<file path="src/rtl/mem_access_unit_pkg.sv">
// ----------------------------------------------------------------------------
// mips_mem_pkg
// Shared definitions for the MEM-stage access unit and the WB-stage load path:
//   - access-size codes carried on ex_size
//   - FSM state encoding for the sub-word read-modify-write sequence
//   - lane_extract: right-justify the addressed byte/halfword of a word
//   - lane_merge  : replace the addressed byte/halfword lane(s) of a word
// Byte lanes are little-endian: byte n occupies bits [8n+7:8n].
// ----------------------------------------------------------------------------
package mips_mem_pkg;

    localparam logic [1:0] SIZE_BYTE    = 2'b00;
    localparam logic [1:0] SIZE_HALF    = 2'b01;
    localparam logic [1:0] SIZE_WORD    = 2'b10;
    localparam logic [1:0] SIZE_ILLEGAL = 2'b11;

    // RMW_RD names the read/capture transition out of IDLE; the register
    // goes straight from IDLE to RMW_WR, so RMW_RD is never held.
    typedef enum logic [1:0] {
        IDLE   = 2'd0,
        RMW_RD = 2'd1,
        RMW_WR = 2'd2
    } state_e;

    // Selected lane moved to bit 0, upper bits zero. Words pass unchanged.
    function automatic logic [31:0] lane_extract(
        input logic [31:0] word,
        input logic [1:0]  byte_off,
        input logic [1:0]  size
    );
        logic [31:0] shifted;
        case (size)
            SIZE_BYTE: begin
                shifted = word >> {byte_off, 3'b000};
                return {24'b0, shifted[7:0]};
            end
            SIZE_HALF: begin
                shifted = word >> {byte_off[1], 4'b0000};
                return {16'b0, shifted[15:0]};
            end
            default: return word;
        endcase
    endfunction

    // old_word with the addressed lane(s) replaced by the low byte/halfword
    // of new_data. A word size replaces everything.
    function automatic logic [31:0] lane_merge(
        input logic [31:0] old_word,
        input logic [31:0] new_data,
        input logic [1:0]  byte_off,
        input logic [1:0]  size
    );
        logic [31:0] mask;
        logic [31:0] lanes;
        case (size)
            SIZE_BYTE: begin
                mask  = 32'h0000_00FF << {byte_off, 3'b000};
                lanes = {4{new_data[7:0]}};
            end
            SIZE_HALF: begin
                mask  = 32'h0000_FFFF << {byte_off[1], 4'b0000};
                lanes = {2{new_data[15:0]}};
            end
            default: begin
                mask  = '1;
                lanes = new_data;
            end
        endcase
        return (old_word & ~mask) | (lanes & mask);
    endfunction

endpackage

</file>
<file path="src/rtl/mem_access_unit_if.sv">
// ----------------------------------------------------------------------------
// mem_access_unit_if
// DataMemory bus between the MEM-stage initiator and the word-wide memory.
//   MemRead, MemWrite : access strobes (never both high)
//   address           : word-aligned byte address
//   write_data        : store data
//   read_data         : combinational read data, valid while MemRead is high
// Modports: master (access unit), slave (DataMemory).
// ----------------------------------------------------------------------------
interface mem_access_unit_if #(
    parameter int ADDR_W = 32,
    parameter int DATA_W = 32
);
    logic              MemRead;
    logic              MemWrite;
    logic [ADDR_W-1:0] address;
    logic [DATA_W-1:0] write_data;
    logic [DATA_W-1:0] read_data;

    modport master (
        output MemRead,
        output MemWrite,
        output address,
        output write_data,
        input  read_data
    );

    modport slave (
        input  MemRead,
        input  MemWrite,
        input  address,
        input  write_data,
        output read_data
    );
endinterface

</file>
<file path="src/rtl/mem_access_unit_load_extend.sv">
// ----------------------------------------------------------------------------
// load_extend
// Combinational load formatter: selects the addressed byte/halfword lane of
// a memory word and sign- or zero-extends it to 32 bits.
//   word_i     : raw memory word
//   byte_off_i : byte address bits [1:0]
//   size_i     : access size code
//   unsigned_i : 1 = zero-extend, 0 = sign-extend
//   data_o     : register-file value
// ----------------------------------------------------------------------------
module load_extend
    import mips_mem_pkg::*;
(
    input  logic [31:0] word_i,
    input  logic [1:0]  byte_off_i,
    input  logic [1:0]  size_i,
    input  logic        unsigned_i,
    output logic [31:0] data_o
);
    logic [31:0] raw;

    assign raw = lane_extract(word_i, byte_off_i, size_i);

    // NOTE: data_o is assigned on every path (default arm included); a path
    // that left it untouched would infer a latch.
    always_comb begin
        case (size_i)
            SIZE_BYTE: data_o = {{24{raw[7]  & ~unsigned_i}}, raw[7:0]};
            SIZE_HALF: data_o = {{16{raw[15] & ~unsigned_i}}, raw[15:0]};
            default:   data_o = raw;
        endcase
    end
endmodule

</file>
<file path="src/rtl/mem_access_unit.sv">
// ----------------------------------------------------------------------------
// mem_access_unit
// MEM-stage initiator for a word-only DataMemory. Loads of any size complete
// in one cycle (extracted and extended into wb_data); word stores write in
// one cycle; byte/halfword stores read the word, stall once, then write the
// merged word. Misaligned, illegal-size or read+write requests raise a
// one-cycle access_err and never strobe memory.
//   clk, reset        : clock, synchronous active-high reset
//   ex_*              : EX/MEM request (held stable while stall is high)
//   mem_bus           : DataMemory bus (master side)
//   stall             : high in the cycle that launches a read-modify-write
//   access_err        : registered error pulse
//   wb_*              : registered MEM/WB results
// ----------------------------------------------------------------------------
module mem_access_unit
    import mips_mem_pkg::*;
#(
    parameter int ADDR_W = 32,
    parameter int DATA_W = 32   // byte lanes assume exactly 32
) (
    input  logic              clk,
    input  logic              reset,

    input  logic              ex_valid,
    input  logic              ex_mem_read,
    input  logic              ex_mem_write,
    input  logic [1:0]        ex_size,
    input  logic              ex_unsigned,
    input  logic [ADDR_W-1:0] ex_addr,
    input  logic [DATA_W-1:0] ex_store_data,
    input  logic              ex_reg_write,
    input  logic [4:0]        ex_rd,

    mem_access_unit_if.master mem_bus,

    output logic              stall,
    output logic              access_err,
    output logic              wb_valid,
    output logic              wb_reg_write,
    output logic [4:0]        wb_rd,
    output logic [DATA_W-1:0] wb_data
);
    state_e            state_q;
    logic [DATA_W-1:0] merge_q;
    logic              access_err_q;
    logic              wb_valid_q;
    logic              wb_reg_write_q;
    logic [4:0]        wb_rd_q;
    logic [DATA_W-1:0] wb_data_q;

    logic              misaligned;
    logic              req_err;
    logic              sub_word;
    logic              launch;
    logic              launch_err;
    logic              launch_load;
    logic              launch_store;
    logic              launch_rmw;
    logic              launch_word_store;
    logic              in_rmw_wr;
    logic [DATA_W-1:0] load_data;

    // ---------------- request decode ----------------
    always_comb begin
        case (ex_size)
            SIZE_HALF: misaligned = ex_addr[0];
            SIZE_WORD: misaligned = |ex_addr[1:0];
            default:   misaligned = 1'b0;
        endcase
    end

    assign req_err = (ex_mem_read | ex_mem_write) &
                     ((ex_size == SIZE_ILLEGAL) | (ex_mem_read & ex_mem_write) | misaligned);
    assign sub_word = (ex_size == SIZE_BYTE) | (ex_size == SIZE_HALF);

    // Every strobe qualifier includes ~reset so nothing reaches memory on a
    // reset edge, including the write half of an interrupted RMW.
    assign launch            = ~reset & ex_valid & (state_q == IDLE);
    assign launch_err        = launch & req_err;
    assign launch_load       = launch & ~req_err & ex_mem_read;
    assign launch_store      = launch & ~req_err & ex_mem_write;
    assign launch_rmw        = launch_store & sub_word;
    assign launch_word_store = launch_store & ~sub_word;
    assign in_rmw_wr         = ~reset & (state_q == RMW_WR);

    // ---------------- DataMemory bus ----------------
    assign mem_bus.MemRead    = launch_load | launch_rmw;
    assign mem_bus.MemWrite   = launch_word_store | in_rmw_wr;
    assign mem_bus.address    = reset ? '0 : {ex_addr[ADDR_W-1:2], 2'b00};
    assign mem_bus.write_data = in_rmw_wr         ? lane_merge(merge_q, ex_store_data, ex_addr[1:0], ex_size) :
                                launch_word_store ? ex_store_data : '0;

    assign stall = launch_rmw;

    load_extend u_load_extend (
        .word_i     (mem_bus.read_data),
        .byte_off_i (ex_addr[1:0]),
        .size_i     (ex_size),
        .unsigned_i (ex_unsigned),
        .data_o     (load_data)
    );

    // ---------------- FSM + MEM/WB registers ----------------
    // NOTE: sequential state uses non-blocking assignments so every register
    // samples pre-edge values regardless of statement order.
    always_ff @(posedge clk) begin
        if (reset) begin
            // NOTE: merge_q is a single data register, not a RAM array, so it
            // is cleared along with the control state at no real cost.
            state_q        <= IDLE;
            merge_q        <= '0;
            access_err_q   <= 1'b0;
            wb_valid_q     <= 1'b0;
            wb_reg_write_q <= 1'b0;
            wb_rd_q        <= '0;
            wb_data_q      <= '0;
        end else begin
            access_err_q <= launch_err;
            case (state_q)
                IDLE: begin
                    // The RMW launch cycle retires nothing; the store retires
                    // from RMW_WR.
                    wb_valid_q     <= ex_valid & ~launch_rmw;
                    wb_reg_write_q <= ex_valid & ~req_err & ~ex_mem_write & ex_reg_write;
                    wb_rd_q        <= ex_rd;
                    wb_data_q      <= launch_load ? load_data : ex_addr;
                    if (launch_rmw) begin
                        merge_q <= mem_bus.read_data;
                        state_q <= RMW_WR;
                    end
                end
                RMW_WR: begin
                    state_q        <= IDLE;
                    wb_valid_q     <= 1'b1;
                    wb_reg_write_q <= 1'b0;
                    wb_rd_q        <= ex_rd;
                    wb_data_q      <= ex_addr;
                end
                default: begin
                    state_q        <= IDLE;
                    wb_valid_q     <= 1'b0;
                    wb_reg_write_q <= 1'b0;
                end
            endcase
        end
    end

    assign access_err   = access_err_q;
    assign wb_valid     = wb_valid_q;
    assign wb_reg_write = wb_reg_write_q;
    assign wb_rd        = wb_rd_q;
    assign wb_data      = wb_data_q;
endmodule

</file>
<file path="src/flat_wrapper.sv">
// flat-port wrapper written by rule: the top's interface ports become plain ports
module mem_access_unit_flat import mips_mem_pkg::*;
#(
    parameter int ADDR_W = 32,
    parameter int DATA_W = 32                                  
)
  (clk, reset, ex_valid, ex_mem_read, ex_mem_write, ex_size, ex_unsigned, ex_addr, ex_store_data, ex_reg_write, ex_rd, stall, access_err, wb_valid, wb_reg_write, wb_rd, wb_data, mem_bus_MemRead, mem_bus_MemWrite, mem_bus_address, mem_bus_write_data, mem_bus_read_data);
  mem_access_unit_if #(.ADDR_W(ADDR_W), .DATA_W(DATA_W)) mem_bus_i ();
  input  logic clk;
  input  logic reset;
  input  logic ex_valid;
  input  logic ex_mem_read;
  input  logic ex_mem_write;
  input  logic [1:0] ex_size;
  input  logic ex_unsigned;
  input  logic [ADDR_W-1:0] ex_addr;
  input  logic [DATA_W-1:0] ex_store_data;
  input  logic ex_reg_write;
  input  logic [4:0] ex_rd;
  output logic stall;
  output logic access_err;
  output logic wb_valid;
  output logic wb_reg_write;
  output logic [4:0] wb_rd;
  output logic [DATA_W-1:0] wb_data;
  output wire logic [$bits(mem_bus_i.MemRead)-1:0] mem_bus_MemRead;
  output wire logic [$bits(mem_bus_i.MemWrite)-1:0] mem_bus_MemWrite;
  output wire logic [$bits(mem_bus_i.address)-1:0] mem_bus_address;
  output wire logic [$bits(mem_bus_i.write_data)-1:0] mem_bus_write_data;
  input wire logic [$bits(mem_bus_i.read_data)-1:0] mem_bus_read_data;
  assign mem_bus_MemRead = mem_bus_i.MemRead;
  assign mem_bus_MemWrite = mem_bus_i.MemWrite;
  assign mem_bus_address = mem_bus_i.address;
  assign mem_bus_write_data = mem_bus_i.write_data;
  assign mem_bus_i.read_data = mem_bus_read_data;
  mem_access_unit #(.ADDR_W(ADDR_W), .DATA_W(DATA_W)) u_core (.clk(clk), .reset(reset), .ex_valid(ex_valid), .ex_mem_read(ex_mem_read), .ex_mem_write(ex_mem_write), .ex_size(ex_size), .ex_unsigned(ex_unsigned), .ex_addr(ex_addr), .ex_store_data(ex_store_data), .ex_reg_write(ex_reg_write), .ex_rd(ex_rd), .mem_bus(mem_bus_i), .stall(stall), .access_err(access_err), .wb_valid(wb_valid), .wb_reg_write(wb_reg_write), .wb_rd(wb_rd), .wb_data(wb_data));
endmodule
</file>
<file path="config.mk">
export PLATFORM = asap7
export DESIGN_NAME = mem_access_unit_flat
export DESIGN_NICKNAME = d
export VERILOG_FILES = /design/src/rtl/mem_access_unit_pkg.sv /design/src/rtl/mem_access_unit_if.sv /design/src/rtl/mem_access_unit_load_extend.sv /design/src/rtl/mem_access_unit.sv /design/src/flat_wrapper.sv
export SDC_FILE = /design/constraint.sdc
export NUM_CORES = 1
export LEC_CHECK = 0
export BUFFER_PORTS_ARGS = -buffer_cell BUFx2_ASAP7_75t_R
export CELL_PAD_IN_SITES_DETAIL_PLACEMENT = 1
export CELL_PAD_IN_SITES_GLOBAL_PLACEMENT = 1
export CORE_ASPECT_RATIO = 0.7
export CORE_UTILIZATION = 33
export CORNER = WC
export DETAILED_ROUTE_END_ITERATION = 10
export PLACE_DENSITY = 0.73
export SLEW_MARGIN = 40
export SYNTH_ARGS = -nofsm -noshare
export SYNTH_HDL_FRONTEND = slang
export SYNTH_SLANG_ARGS = --single-unit
</file>
<file path="constraint.sdc">
# times in ps, capacitances in fF
create_clock -name clk -period 520 [get_ports clk]
set_clock_uncertainty 15 [all_clocks]
set_input_delay 104 -clock clk [delete_from_list [all_inputs] [get_ports clk]]
set_output_delay 104 -clock clk [all_outputs]
set_load 5 [all_outputs]
</file>
; ---- After elaboration in Yosys (flattened, before gate mapping)
; Cells that the tools add are included.
; W data, S select, Z words.
[totals]
register_bits = 73
input_bits = 110
output_inout_bits = 107
elab_cells = 66
[op_classes]
n_eq_ne = 3
n_shift = 4
mux = 11
bitwise = 34
n_reduce_logical = 7
[op_table]
columns = cell, n
row1 = $pmux W32 S2, 5
row2 = $mux W32, 4
row3 = $and A32 B32 Y32, 2
row4 = $not A32 Y32, 1
row5 = $or A32 B32 Y32, 1
row6 = $shl A16 B5 Y32 const A, 1
row7 = $shl A8 B5 Y32 const A, 1
row8 = $shr A32 B5 Y16, 1
row9 = $shr A32 B5 Y8, 1
row10 = $and A1 B1 Y1, 17
row11 = $not A1 Y1, 7
row12 = $or A1 B1 Y1, 6
row13 = $reduce_or A2 Y1, 3
row14 = $eq A2 B2 Y1 const B, 2
row15 = $logic_not A2 Y1, 2
row16 = $pmux W1 S2, 2
row17 = $eq A2 B1 Y1 const B, 1
row18 = $reduce_and A2 Y1, 1
row19 = $reduce_bool A2 Y1, 1

; ---- Depth between registers and ports, before layout
; Gate-level depths: netlist of run 1.
[depth]
word_depth = 11
depth_mapped = 9

; ---- By module
; From an unflattened synthesis of run 1, not the netlist that was laid out.
[hier_totals]
cells_unflattened = 653
hier_area_um2 = 76.283
[by_module_without_submodules]
columns = mod, n_inst, cells_per_inst, area_each_um2, seq_area_each_um2
row1 = mem_access_unit, 1, 530, 63.919, 21.287
row2 = load_extend, 1, 123, 12.364, 0.000

; ---- Worst setup path after synthesis of run 1
; OpenSTA, ideal clock, no wires.
[synth_path]
path_type = input-to-output
startpoint = input port ex_size[0]
endpoint = output port mem_bus_MemRead
arrival_time_ps = 445.8
t_required_ps = 401.0
setup_slack_ps = -44.8
stages = 7
path_buffers = 3
path_cell_list = BUFx3 OR3x1 AO22x2 OR5x1 BUFx6f BUFx6f NAND2x1
[synth_via]
elab_chain_cells = 9
word_cells_on_any_way = 15
classes_between = eq/ne (3) / mux (1) / bitwise (10) / reduce/logical (1)
[synth_lines]
columns = item, line
row1 = from (decl), flat_wrapper.sv:14  ; input logic [1:0] ex_size;
row2 = $eq A2 B2 Y1 (tied with other cells), mem_access_unit.sv:65  ; case (ex_size)
row3 = $pmux W1 S2 or $or A1 B1 Y1 (tied branches), "mem_access_unit.sv:65, mem_access_unit.sv:73"
row4 = $or A1 B1 Y1, mem_access_unit.sv:73  ; ((ex_size == SIZE_ILLEGAL) | (ex_mem_read & ex_mem_write) | misaligned);
row5 = $and A1 B1 Y1, mem_access_unit.sv:72  ; assign req_err = (ex_mem_read | ex_mem_write) &
row6 = $not A1 Y1, "mem_access_unit.sv:80, mem_access_unit.sv:81"
row7 = $and A1 B1 Y1, "mem_access_unit.sv:80, mem_access_unit.sv:81"
row8 = $and A1 B1 Y1, mem_access_unit.sv:81  ; assign launch_store = launch & ~req_err & ex_mem_write;
row9 = $and A1 B1 Y1, mem_access_unit.sv:82  ; assign launch_rmw = launch_store & sub_word;
row10 = $or A1 B1 Y1 (*), mem_access_unit.sv:87  ; assign mem_bus.MemRead = launch_load | launch_rmw;
row11 = to (decl), flat_wrapper.sv:26  ; output wire logic [$bits(mem_bus_i.MemRead)-1:0] mem_bus_MemRead;
; Every way passes the cells marked *; elsewhere a longest branch is shown, timed or not.

; ---- Worst setup path after layout of run 1
[layout_path]
startpoint = register u_core.state_q[1]
endpoint = output port mem_bus_write_data[4]
[layout_via]
elab_chain_cells = 7
word_cells_on_any_way = 8
classes_between = mux (2) / bitwise (5) / reduce/logical (1)
[layout_lines]
columns = item, line
row1 = from (decl), mem_access_unit.sv:43  ; state_e state_q;
row2 = from (signal assigned), mem_access_unit.sv:110  ; state_q <= IDLE;
row3 = from (signal assigned), mem_access_unit.sv:129  ; state_q <= RMW_WR;
row4 = from (signal assigned), mem_access_unit.sv:133  ; state_q <= IDLE;
row5 = $logic_not A2 Y1, mem_access_unit.sv:78  ; assign launch = ~reset & ex_valid & (state_q == IDLE);
row6 = $and A1 B1 Y1, mem_access_unit.sv:78
row7 = $and A1 B1 Y1 (2 in series), mem_access_unit.sv:81
row8 = $and A1 B1 Y1, mem_access_unit.sv:83  ; assign launch_word_store = launch_store & ~sub_word;
row9 = $mux W32, mem_access_unit.sv:91  ; launch_word_store ? ex_store_data : '0;
row10 = $mux W32 (*), mem_access_unit.sv:90  ; assign mem_bus.write_data = in_rmw_wr ? lane_merge(merge_q, ex_store_data, ex_addr[1:0], ex_size) :
row11 = to (decl), flat_wrapper.sv:29  ; output wire logic [$bits(mem_bus_i.write_data)-1:0] mem_bus_write_data;
; Marked as above.

==> flow_summary.toml, run 1 <==
[die]
die_area_um2 = 274
row_count = 44
coreArea_um2 = 205
ioPinCount = 217
die_w_um = 19.4
initial_core_util = 0.339
die_h_um = 14.1

[power_and_ir_drop]
ir_drop_v = 0.00102
p_per_area_nw_per_um2 = 3600
p_switching_mw = 0.0992
p_comb_frac = 0.309
cellLeakagePower_nw = 1210
swShare = 0.316
power_mw = 0.313
power.internal_mw = 0.213
p_clk_frac = 0.249
seq_power_share = 0.442

[clocking]
cts_root_buffer = "BUFx4"
clk_latency_ps = 91
numClockSinks = 73
path_clk_slew_ps = 37
cts_tree = "done"
cts_buffer_depth = 2
cts.htree.levels = 3
cts_buffers = 9

[run_status]
status = "finished with violations"
violations = "negative setup slack"

[route]
avgViaCountPerCell = 7.33
top_layer_used = "M5"
drc = 0
wl_per_cell_um = 2.68
wl_m2_um = 934
wl_m3_um = 952
first_pass_iters = 4
vias = 6418
routed_wirelength_um = 2340
drt-initial-drc-count = 165
route.m4.wl_um = 332
detail-route-antenna-nets = 0

[synthesis]
yosysTopAreaCell = "DFFHQNx1"
synth_common_cells = "AO21x1, DFFHQNx1, AND2x2"
yosysWarnings = 1
ys_ff_latch = 73
synthArstFlopShare = 0
netlist.area_leader.share = 0.306
yosysSeqAreaShare = 0.306
ys.flop_type = "DFFHQNx1"
synth_area_leaders = "DFFHQNx1, AO21x1, AND2x2"
ys_types = 28
syn_inst = 598
avgSynthCellArea_um2 = 0.116
syn_area_um2 = 69.6

[placement]
port_buffers = 214
placed_area_um2 = 84.1
place_congestion = 0.585
dp_hpwl_um = 1930

[timing]
tns_ps = -411
hold_viol_final = 0
setup_violations = 33
rsz0062_at_grt = "true"
worst_slack_ps = -25.7
fmax_ghz = 1.83
period_needed_ps = 546
worst_pin_slew_ps = 123
drv_slew = 0
slew_headroom = 0.614
period_share = 1.05

[grt]
grt_max_degree = 33
grt_pass1_vias = 6197
grt_pass1_wl_um = 3390
grt_usage = 0.102
grt_overflow = 0

[critical_path]
crit_type = "reg2out"
startpoint = "u_core.state_q[1]$_SDFFE_PP0P_"
cp_max_fo = 8
critical_path_required_ps = 401
end_kind = "output port"
timing.rr.start = "u_core.state_q[1]$_SDFFE_PP0P_"
crit_arrival_ps = 427
cp-start-kind = "register"

[final_layout]
areaGrowthSynthToFinish_pct = 25.3
diodes = 0
final_area_um2 = 87.2
layout.nets = 892
drive_gt1_frac = 0.618
final_core_util = 0.425

[hold_path]
hold_class = "in2reg"
hp-start = "ex_reg_write"

[run]
maxCapViolCount = 0
cells by family after synthesis:
logic type,count (synthesis),share of synthesized area
AO/OA/AOI/OAI,214,0.341
buffers and inverters,157,0.158
AND/OR/NAND/NOR,153,0.195
flip-flops,73,0.306
other,1,0.000629
flip-flops by register name, summed over array words and instances, names as in the netlist:
| signal | cells |
|---|---|
| u_core.merge_q | 32 |
| u_core.wb_data | 32 |
| u_core.wb_rd | 5 |
| u_core.access_err | 1 |
| u_core.state_q | 1 |
| u_core.wb_reg_write | 1 |
| u_core.wb_valid | 1 |
per-layer routing:
| metal | global-route usage | vias up |
|---|---|---|
| M1 | - | 2393 |
| M2 | 0.246 | 3366 |
| M3 | 0.178 | 529 |
| M4 | 0.0474 | 130 |
| M5 | 0.0299 | 0 |
| M6 | 0 | 0 |
| M7 | 0 | - |
layout by cell type (no fill, tap or decap), types with 2 or more instances in the layout:
master	synthesis	final
BUFx2	65	218
DFFHQNx1	73	73
AO21x1	73	69
AND2x2	66	65
INVx1	58	55
NAND2x1	41	40
OA211x2	40	40
BUFx3	26	37
OA21x2	29	29
AO32x1	28	28
OA22x2	24	24
OR2x2	21	21
BUFx6f	4	12
NOR2x1	11	9
BUFx4	0	9
AO221x1	8	8
INVx3	1	7
AOI21x1	5	5
AO222x2	5	5
AO21x2	0	4
AND3x1	6	4
BUFx5	0	3
INVx2	0	2
OR3x1	2	2
OR5x1	2	2
NOR2x2	0	2
TIELOx1	1	2
area by class of cell:
class	instances	area (µm²)
multi-input combinational	367	37.7
clock inverter	5	0.365
inverter	59	2.67
clock buffer	11	1.11
sequential	73	21.3
tap	88	2.57
fill	1432	118
tie	2	0.0875
timing repair buffer	270	21.4
metrics by stage:
step           setup slack [ps]  instances  hold slack [ps]
2_1_floorplan             -4.78        599             83.9
3_3_place_gp              -27.7        851             86.3
3_5_place_dp              -35.1        853             86.6
4_1_cts                   -25.3        874             17.1
5_1_grt                   -42.5        875             13.3
6_report                  -25.7        875             18.6
worst paths after layout:
check                                          to  slack [ps]  cells after the start
setup reg to reg  u_core.merge_q[20]$_SDFFE_PP0P_          43                      8
hold / removal     u_core.wb_reg_write$_SDFF_PP0_          19                      2
hold reg to reg    u_core.merge_q[7]$_SDFFE_PP0P_          87                      2
setup / recovery            mem_bus_write_data[4]         -26                      5
critical path, cell delays in order, from the launching register on:
cell and delay, ps:
DFFHQNx1 91, AND3x2 55, AND4x2 59, AO21x2 41, AO32x1 47, BUFx3 39
power groups by stage:
stage	logic (mW)	registers [mW]	clock network [mW]
4_1_cts	0.0964	0.139	0.0792
3_3_place_gp	0.0933	0.144	0
3_5_place_dp	0.0949	0.144	0
2_1_floorplan	0.0639	0.143	0
6_report	0.0968	0.139	0.0780
5_1_grt	0.101	0.139	0.0829
what timing repair did:
| item | 4_1_cts | 5_1_grt |
|---|---|---|
| setup buffers | 4 | 1 |
| cloned | 1 | 0 |
| setup endpoints to repair | 35 | 35 |
| gates resized for setup | 42 | 11 |
| pin swaps | 4 | 0 |
| hold buffers | 0 | 0 |
No activity file was read; power rests on OpenSTA's default activity.
==> run 2, diff against run 1 <==
--- a/config.mk
+++ b/config.mk
@@ -6,13 +6,14 @@
 export NUM_CORES = 1
 export LEC_CHECK = 0
 export BUFFER_PORTS_ARGS = -buffer_cell BUFx2_ASAP7_75t_R
-export CELL_PAD_IN_SITES_DETAIL_PLACEMENT = 1
-export CELL_PAD_IN_SITES_GLOBAL_PLACEMENT = 1
+export CELL_PAD_IN_SITES_DETAIL_PLACEMENT = 0
+export CELL_PAD_IN_SITES_GLOBAL_PLACEMENT = 2
 export CORE_ASPECT_RATIO = 0.7
-export CORE_UTILIZATION = 33
+export CORE_UTILIZATION = 32
 export CORNER = WC
 export DETAILED_ROUTE_END_ITERATION = 10
-export PLACE_DENSITY = 0.73
+export GPL_TIMING_DRIVEN = 0
+export PLACE_DENSITY = 0.84
 export SLEW_MARGIN = 40
 export SYNTH_ARGS = -nofsm -noshare
 export SYNTH_HDL_FRONTEND = slang
==> constraint.sdc (replaced) <==
# times in ps, capacitances in fF
create_clock -name clk -period 708 [get_ports clk]
set_clock_uncertainty 15 [all_clocks]
set_input_delay 141.6 -clock clk [delete_from_list [all_inputs] [get_ports clk]]
set_output_delay 141.6 -clock clk [all_outputs]
set_load 5 [all_outputs]
==> run 2 against run 1 <==
Net effect:
- the run now ends clean
- hold slack better by 37 ps
- final cell count is 4.8% higher
- sequential cell count stayed put
- clock-buffer cell count is 2 higher
- global-route usage is 0.084 points lower
- first-iteration DRC count is 21% higher
- critical endpoint is now mem_bus_write_data[29]
- largest cell class unchanged
==> flow_summary.toml, run 2 (synthesis results as in run 1) <==
[run]
maxCapViolCount = 0

[die]
coreArea_um2 = 213
initial_core_util = 0.326
row_count = 45
die_area_um2 = 281
die_w_um = 19.6
ioPinCount = 217
die_h_um = 14.3

[timing]
slew_headroom = 0.726
whs_ps = 55.5
fmax_ghz = 1.44
drv_slew = 0
rsz0062_at_grt = "false"
worst_pin_slew_ps = 87.7
period_share = 0.982
setup_violations = 0
hold_viol_final = 0
period_needed_ps = 695
tns_ps = 0

[hold_path]
min_to = "u_core.wb_reg_write$_SDFF_PP0_"
hp-start = "ex_reg_write"
hold_class = "in2reg"
min_path_cells = 2

[final_layout]
diodes = 0
final_common_cell = "BUFx2"
fillCellCount = 1191
areaGrowthSynthToFinish_pct = 29.6
drive_gt1_frac = 0.625
final_area_um2 = 90.2
fin_cells = 917
layout.nets = 932
layout_common_cells = "BUFx2, DFFHQNx1, AO21x1"

[clocking]
path_clk_slew_ps = 38
cts_tree = "done"
cts_root_buffer = "BUFx4"
cts_buffer_depth = 2
numClockSinks = 73
clk_latency_ps = 92
cts_buffers = 9
ctsHoldBuffers = 0
cts.htree.levels = 3

[grt]
grt_overflow = 0
grt_max_degree = 14
grt_pass1_wl_um = 3470
grt_usage = 0.101
grt_pass1_vias = 6308

[route]
drt-initial-drc-count = 200
routed_wirelength_um = 2410
first_pass_iters = 4
vias = 6639
wl_per_cell_um = 2.63
detail-route-antenna-nets = 0
avgViaCountPerCell = 7.24
drc = 0

[critical_path]
crit_arrival_ps = 538
cp-start-kind = "input pin"
rr_worst_depth = 7
end_kind = "output port"
critical_path_required_ps = 551
cp_max_fo = 10
reg2reg_to = "u_core.merge_q[23]$_SDFFE_PP0P_"
r2r_slack_ps = 308
timing.rr.start = "u_core.state_q[1]$_SDFFE_PP0P_"
crit_type = "in2out"

[placement]
dp_hpwl_um = 2020
placed_cells = 901
placed_area_um2 = 87.7
port_buffers = 212
place_congestion = 0.576

[power_and_ir_drop]
power_mw = 0.251
cellLeakagePower_nw = 1300
ir_drop_v = 0.00127
p_per_area_nw_per_um2 = 2780

[run_status]
status = "finished clean"
## run 2: cell types whose count changed in the layout (fill, tap and decap cells not counted), sizes merged
cell | before | now
CKINVDC | 0 | 1
INV | 64 | 61
BUF | 281 | 323
## run 2: how the worst max path moves through the flow
stage | start | end | slack [ps] | cells past startpoint
after floorplan | ex_size[0] | mem_bus_MemRead | 68 | 7
after global placement | reset | mem_bus_write_data[4] | -31 | 8
after detailed placement | reset | mem_bus_write_data[4] | -35 | 8
after CTS | ex_addr[1] | mem_bus_write_data[14] | 2 | 9
after global routing | ex_addr[1] | mem_bus_write_data[14] | 2 | 9
final | ex_addr[0] | mem_bus_write_data[29] | 13 | 8
## run 2: where the power goes
group / total (mW) / leakage (nW) / switching, mW / internal [mW]
combinational: 0.0706 / 1060 / 0.0373 / 0.0323
sequential: 0.102 / 199 / 0.00160 / 0.100
clock: 0.0783 / 39.8 / 0.0360 / 0.0422
total: 0.251 / 1300 / 0.0750 / 0.174
## run 2: cell type report
cell class	instances	area [µm²]	share of cell area
inverters	59	2.64	0.0293
clock inverters	3	0.496	0.00550
well taps	90	2.62	0.0291
repair buffers	212	15.5	0.171
clock buffers	13	1.88	0.0209
tie cells	2	0.0875	0.000970
flip-flops and latches	73	21.3	0.236
plain buffers	98	8.41	0.0933
multi-input cells	367	37.3	0.413
## run 2: per-stage QoR
stage	setup WS, ps	utilization
2_1_floorplan	68.0	-
5_1_grt	2.03	0.423
4_1_cts	2.05	0.423
3_3_place_gp	-31.0	0.411
3_5_place_dp	-34.8	0.411
6_report	13.1	0.423
## run 2: timing repair
item / in CTS / in global routing
resized for setup: 2 / 4
gates cloned: 0 / 0
setup buffers: 0 / 0
endpoints found under the setup margin: 9 / 18
pin swaps: 0 / 1
## run 2: per-layer routing
metal	track usage	wire length, µm	vias to the layer above
M7	0	0	-
M6	0	8	0
M5	0.0310	117	4
M4	0.0534	318	142
M3	0.174	984	557
M2	0.240	982	3463
M1	-	-	2473
## run 2: critical path, stage by stage
cell and delay, ps:
BUFx2 40, OR2x2 50, AO21x1 53, BUFx2 67
OA211x2 72, OA21x2 38, AO21x1 33, BUFx2 42
==> run 3, diff against run 2 <==
--- a/config.mk
+++ b/config.mk
@@ -9,11 +9,11 @@
 export CELL_PAD_IN_SITES_DETAIL_PLACEMENT = 0
 export CELL_PAD_IN_SITES_GLOBAL_PLACEMENT = 2
 export CORE_ASPECT_RATIO = 0.7
-export CORE_UTILIZATION = 32
+export CORE_UTILIZATION = 30
 export CORNER = WC
 export DETAILED_ROUTE_END_ITERATION = 10
 export GPL_TIMING_DRIVEN = 0
-export PLACE_DENSITY = 0.84
+export PLACE_DENSITY = 0.79
 export SLEW_MARGIN = 40
 export SYNTH_ARGS = -nofsm -noshare
 export SYNTH_HDL_FRONTEND = slang
==> constraint.sdc (replaced) <==
# times in ps, capacitances in fF
create_clock -name clk -period 750 [get_ports clk]
set_clock_uncertainty 15 [all_clocks]
set_input_delay 150 -clock clk [delete_from_list [all_inputs] [get_ports clk]]
set_output_delay 150 -clock clk [all_outputs]
set_load 5 [all_outputs]
==> run 3 against run 2 <==
Net effect:
- global-route usage decreased by 0.33 points
- setup slack improved by 3.3 ps
- register-to-register slack improved by 46 ps
- sequential share of layout area decreased by 0.11 points
- first-iteration DRC count decreased by 32%
- critical path depth increased by 1
- die area increased by 5.8%
- sequential cell count unchanged
==> flow_summary.toml, run 3 (synthesis results as in run 1) <==
[placement]
dp_hpwl_um = 2070
pre_cts_slack_ps = -11.5
place_congestion = 0.581
port_buffers = 212

[route]
wl_per_cell_um = 2.70
drc = 0
detail-route-antenna-nets = 0
route.m4.wl_um = 333
wl_m2_um = 1060
routed_wirelength_um = 2480
drt-initial-drc-count = 136
avgViaCountPerCell = 7.23
first_pass_iters = 4
vias = 6648
top_layer_used = "M5"
wl_m3_um = 970

[final_layout]
fillCellCount = 1236
drive_gt1_frac = 0.623
areaGrowthSynthToFinish_pct = 30.2
final_common_cell = "BUFx2"
layout_common_cells = "BUFx2, AO21x1, DFFHQNx1"
diodes = 0
layout.nets = 932

[clocking]
path_clk_slew_ps = 38
numClockSinks = 73
clk_latency_ps = 93
postCtsSetupBuffers = 0
cts_root_buffer = "BUFx4"
cts.htree.levels = 3
cts_tree = "done"
cts_buffer_depth = 2
cts_buffers = 9

[critical_path]
crit_arrival_ps = 569
end_kind = "output port"
critical_path_required_ps = 585
crit_type = "in2out"
cp-start-kind = "input pin"
cp_max_fo = 10

[power_and_ir_drop]
power_mw = 0.255
power.internal_mw = 0.183
swShare = 0.279
p_switching_mw = 0.0712
p_clk_frac = 0.362
p_comb_frac = 0.262
ir_drop_v = 0.00139
p_per_area_nw_per_um2 = 2820
cellLeakagePower_nw = 1310
seq_power_share = 0.376

[run]
maxCapViolCount = 0

[timing]
setup_violations = 0
slew_headroom = 0.669
period_needed_ps = 734
hold_viol_final = 0
whs_ps = 65.3
drv_slew = 0
rsz0062_at_grt = "false"
worst_slack_ps = 16.4
fmax_ghz = 1.36
period_share = 0.978
worst_pin_slew_ps = 106

[grt]
grt_max_degree = 14
grt_overflow = 0
grt_usage = 0.0980
grt_pass1_vias = 6107
grt_pass1_wl_um = 3500

[run_status]
status = "finished clean"

[die]
initial_core_util = 0.309
die_w_um = 20.2
die_area_um2 = 298
ioPinCount = 217
coreArea_um2 = 225
row_count = 46
die_h_um = 14.7

[hold_path]
hold_class = "in2reg"
[run 3: cell count changes in the layout (fill, tap and decap cells not counted), sizes merged]
cell	delta
CKINVDC	-1
BUF	+1
[run 3: path summary, 6_finish.rpt]
path | slack [ps] | start | endpoint | depth (start not counted)
hold reg to reg | 87 | u_core.merge_q[5]$_SDFFE_PP0P_ | u_core.merge_q[5]$_SDFFE_PP0P_ | 2
hold / removal | 65 | ex_reg_write | u_core.wb_reg_write$_SDFF_PP0_ | 2
setup / recovery | 16 | ex_addr[1] | mem_bus_write_data[14] | 9
setup reg to reg | 354 | u_core.state_q[1]$_SDFFE_PP0P_ | u_core.merge_q[23]$_SDFFE_PP0P_ | 7
[run 3: critical path: stages]
cell and delay, ps:
BUFx2 38, INVx1 33, BUFx2 59, AOI21x1 49, BUFx2 69, OR2x2 45
AO32x1 50, BUFx2 31, BUFx2 40
[run 3: routing by layer]
layer  vias up  track usage
M4         139       0.0467
M7           -            0
M3         578        0.162
M5           0       0.0265
M6           0            0
M2        3458        0.246
M1        2473            -
[run 3: what timing repair did]
item,CTS,global route
pin swaps,0,0
setup endpoints to repair,9,9
resized for setup,1,1
hold buffers,0,0
[run 3: metrics by stage]
stage	std cells	area, µm²	TNS, ps	util
after global routing	919	90.6	0	0.402
after floorplan	599	69.6	0	-
final	919	90.6	0	0.402
after detailed placement	903	87.8	-68.3	0.389
after CTS	919	90.6	0	0.402
after global placement	903	87.8	-51.3	0.389
[run 3: final cells by class]
class                   count  area (µm²)  area share
multi-input cells         367        37.3       0.411
clock inverters             2       0.175     0.00193
tie cells                   2      0.0875    0.000966
inverters                  59        2.62      0.0290
flip-flops and latches     73        21.3       0.235
repair buffers            212        15.5       0.171
clock buffers              14        2.64      0.0291
plain buffers              98        8.38      0.0925
well taps                  92        2.68      0.0296
[run 3: power by group through the flow]
| stage | clock network, mW | registers [mW] | logic, mW |
|---|---|---|---|
| after floorplan | 0 | 0.0994 | 0.0439 |
| after detailed placement | 0 | 0.0997 | 0.0665 |
| after global routing | 0.0961 | 0.0962 | 0.0694 |
| after global placement | 0 | 0.0997 | 0.0663 |
| after CTS | 0.0930 | 0.0961 | 0.0667 |
| final | 0.0924 | 0.0961 | 0.0668 |
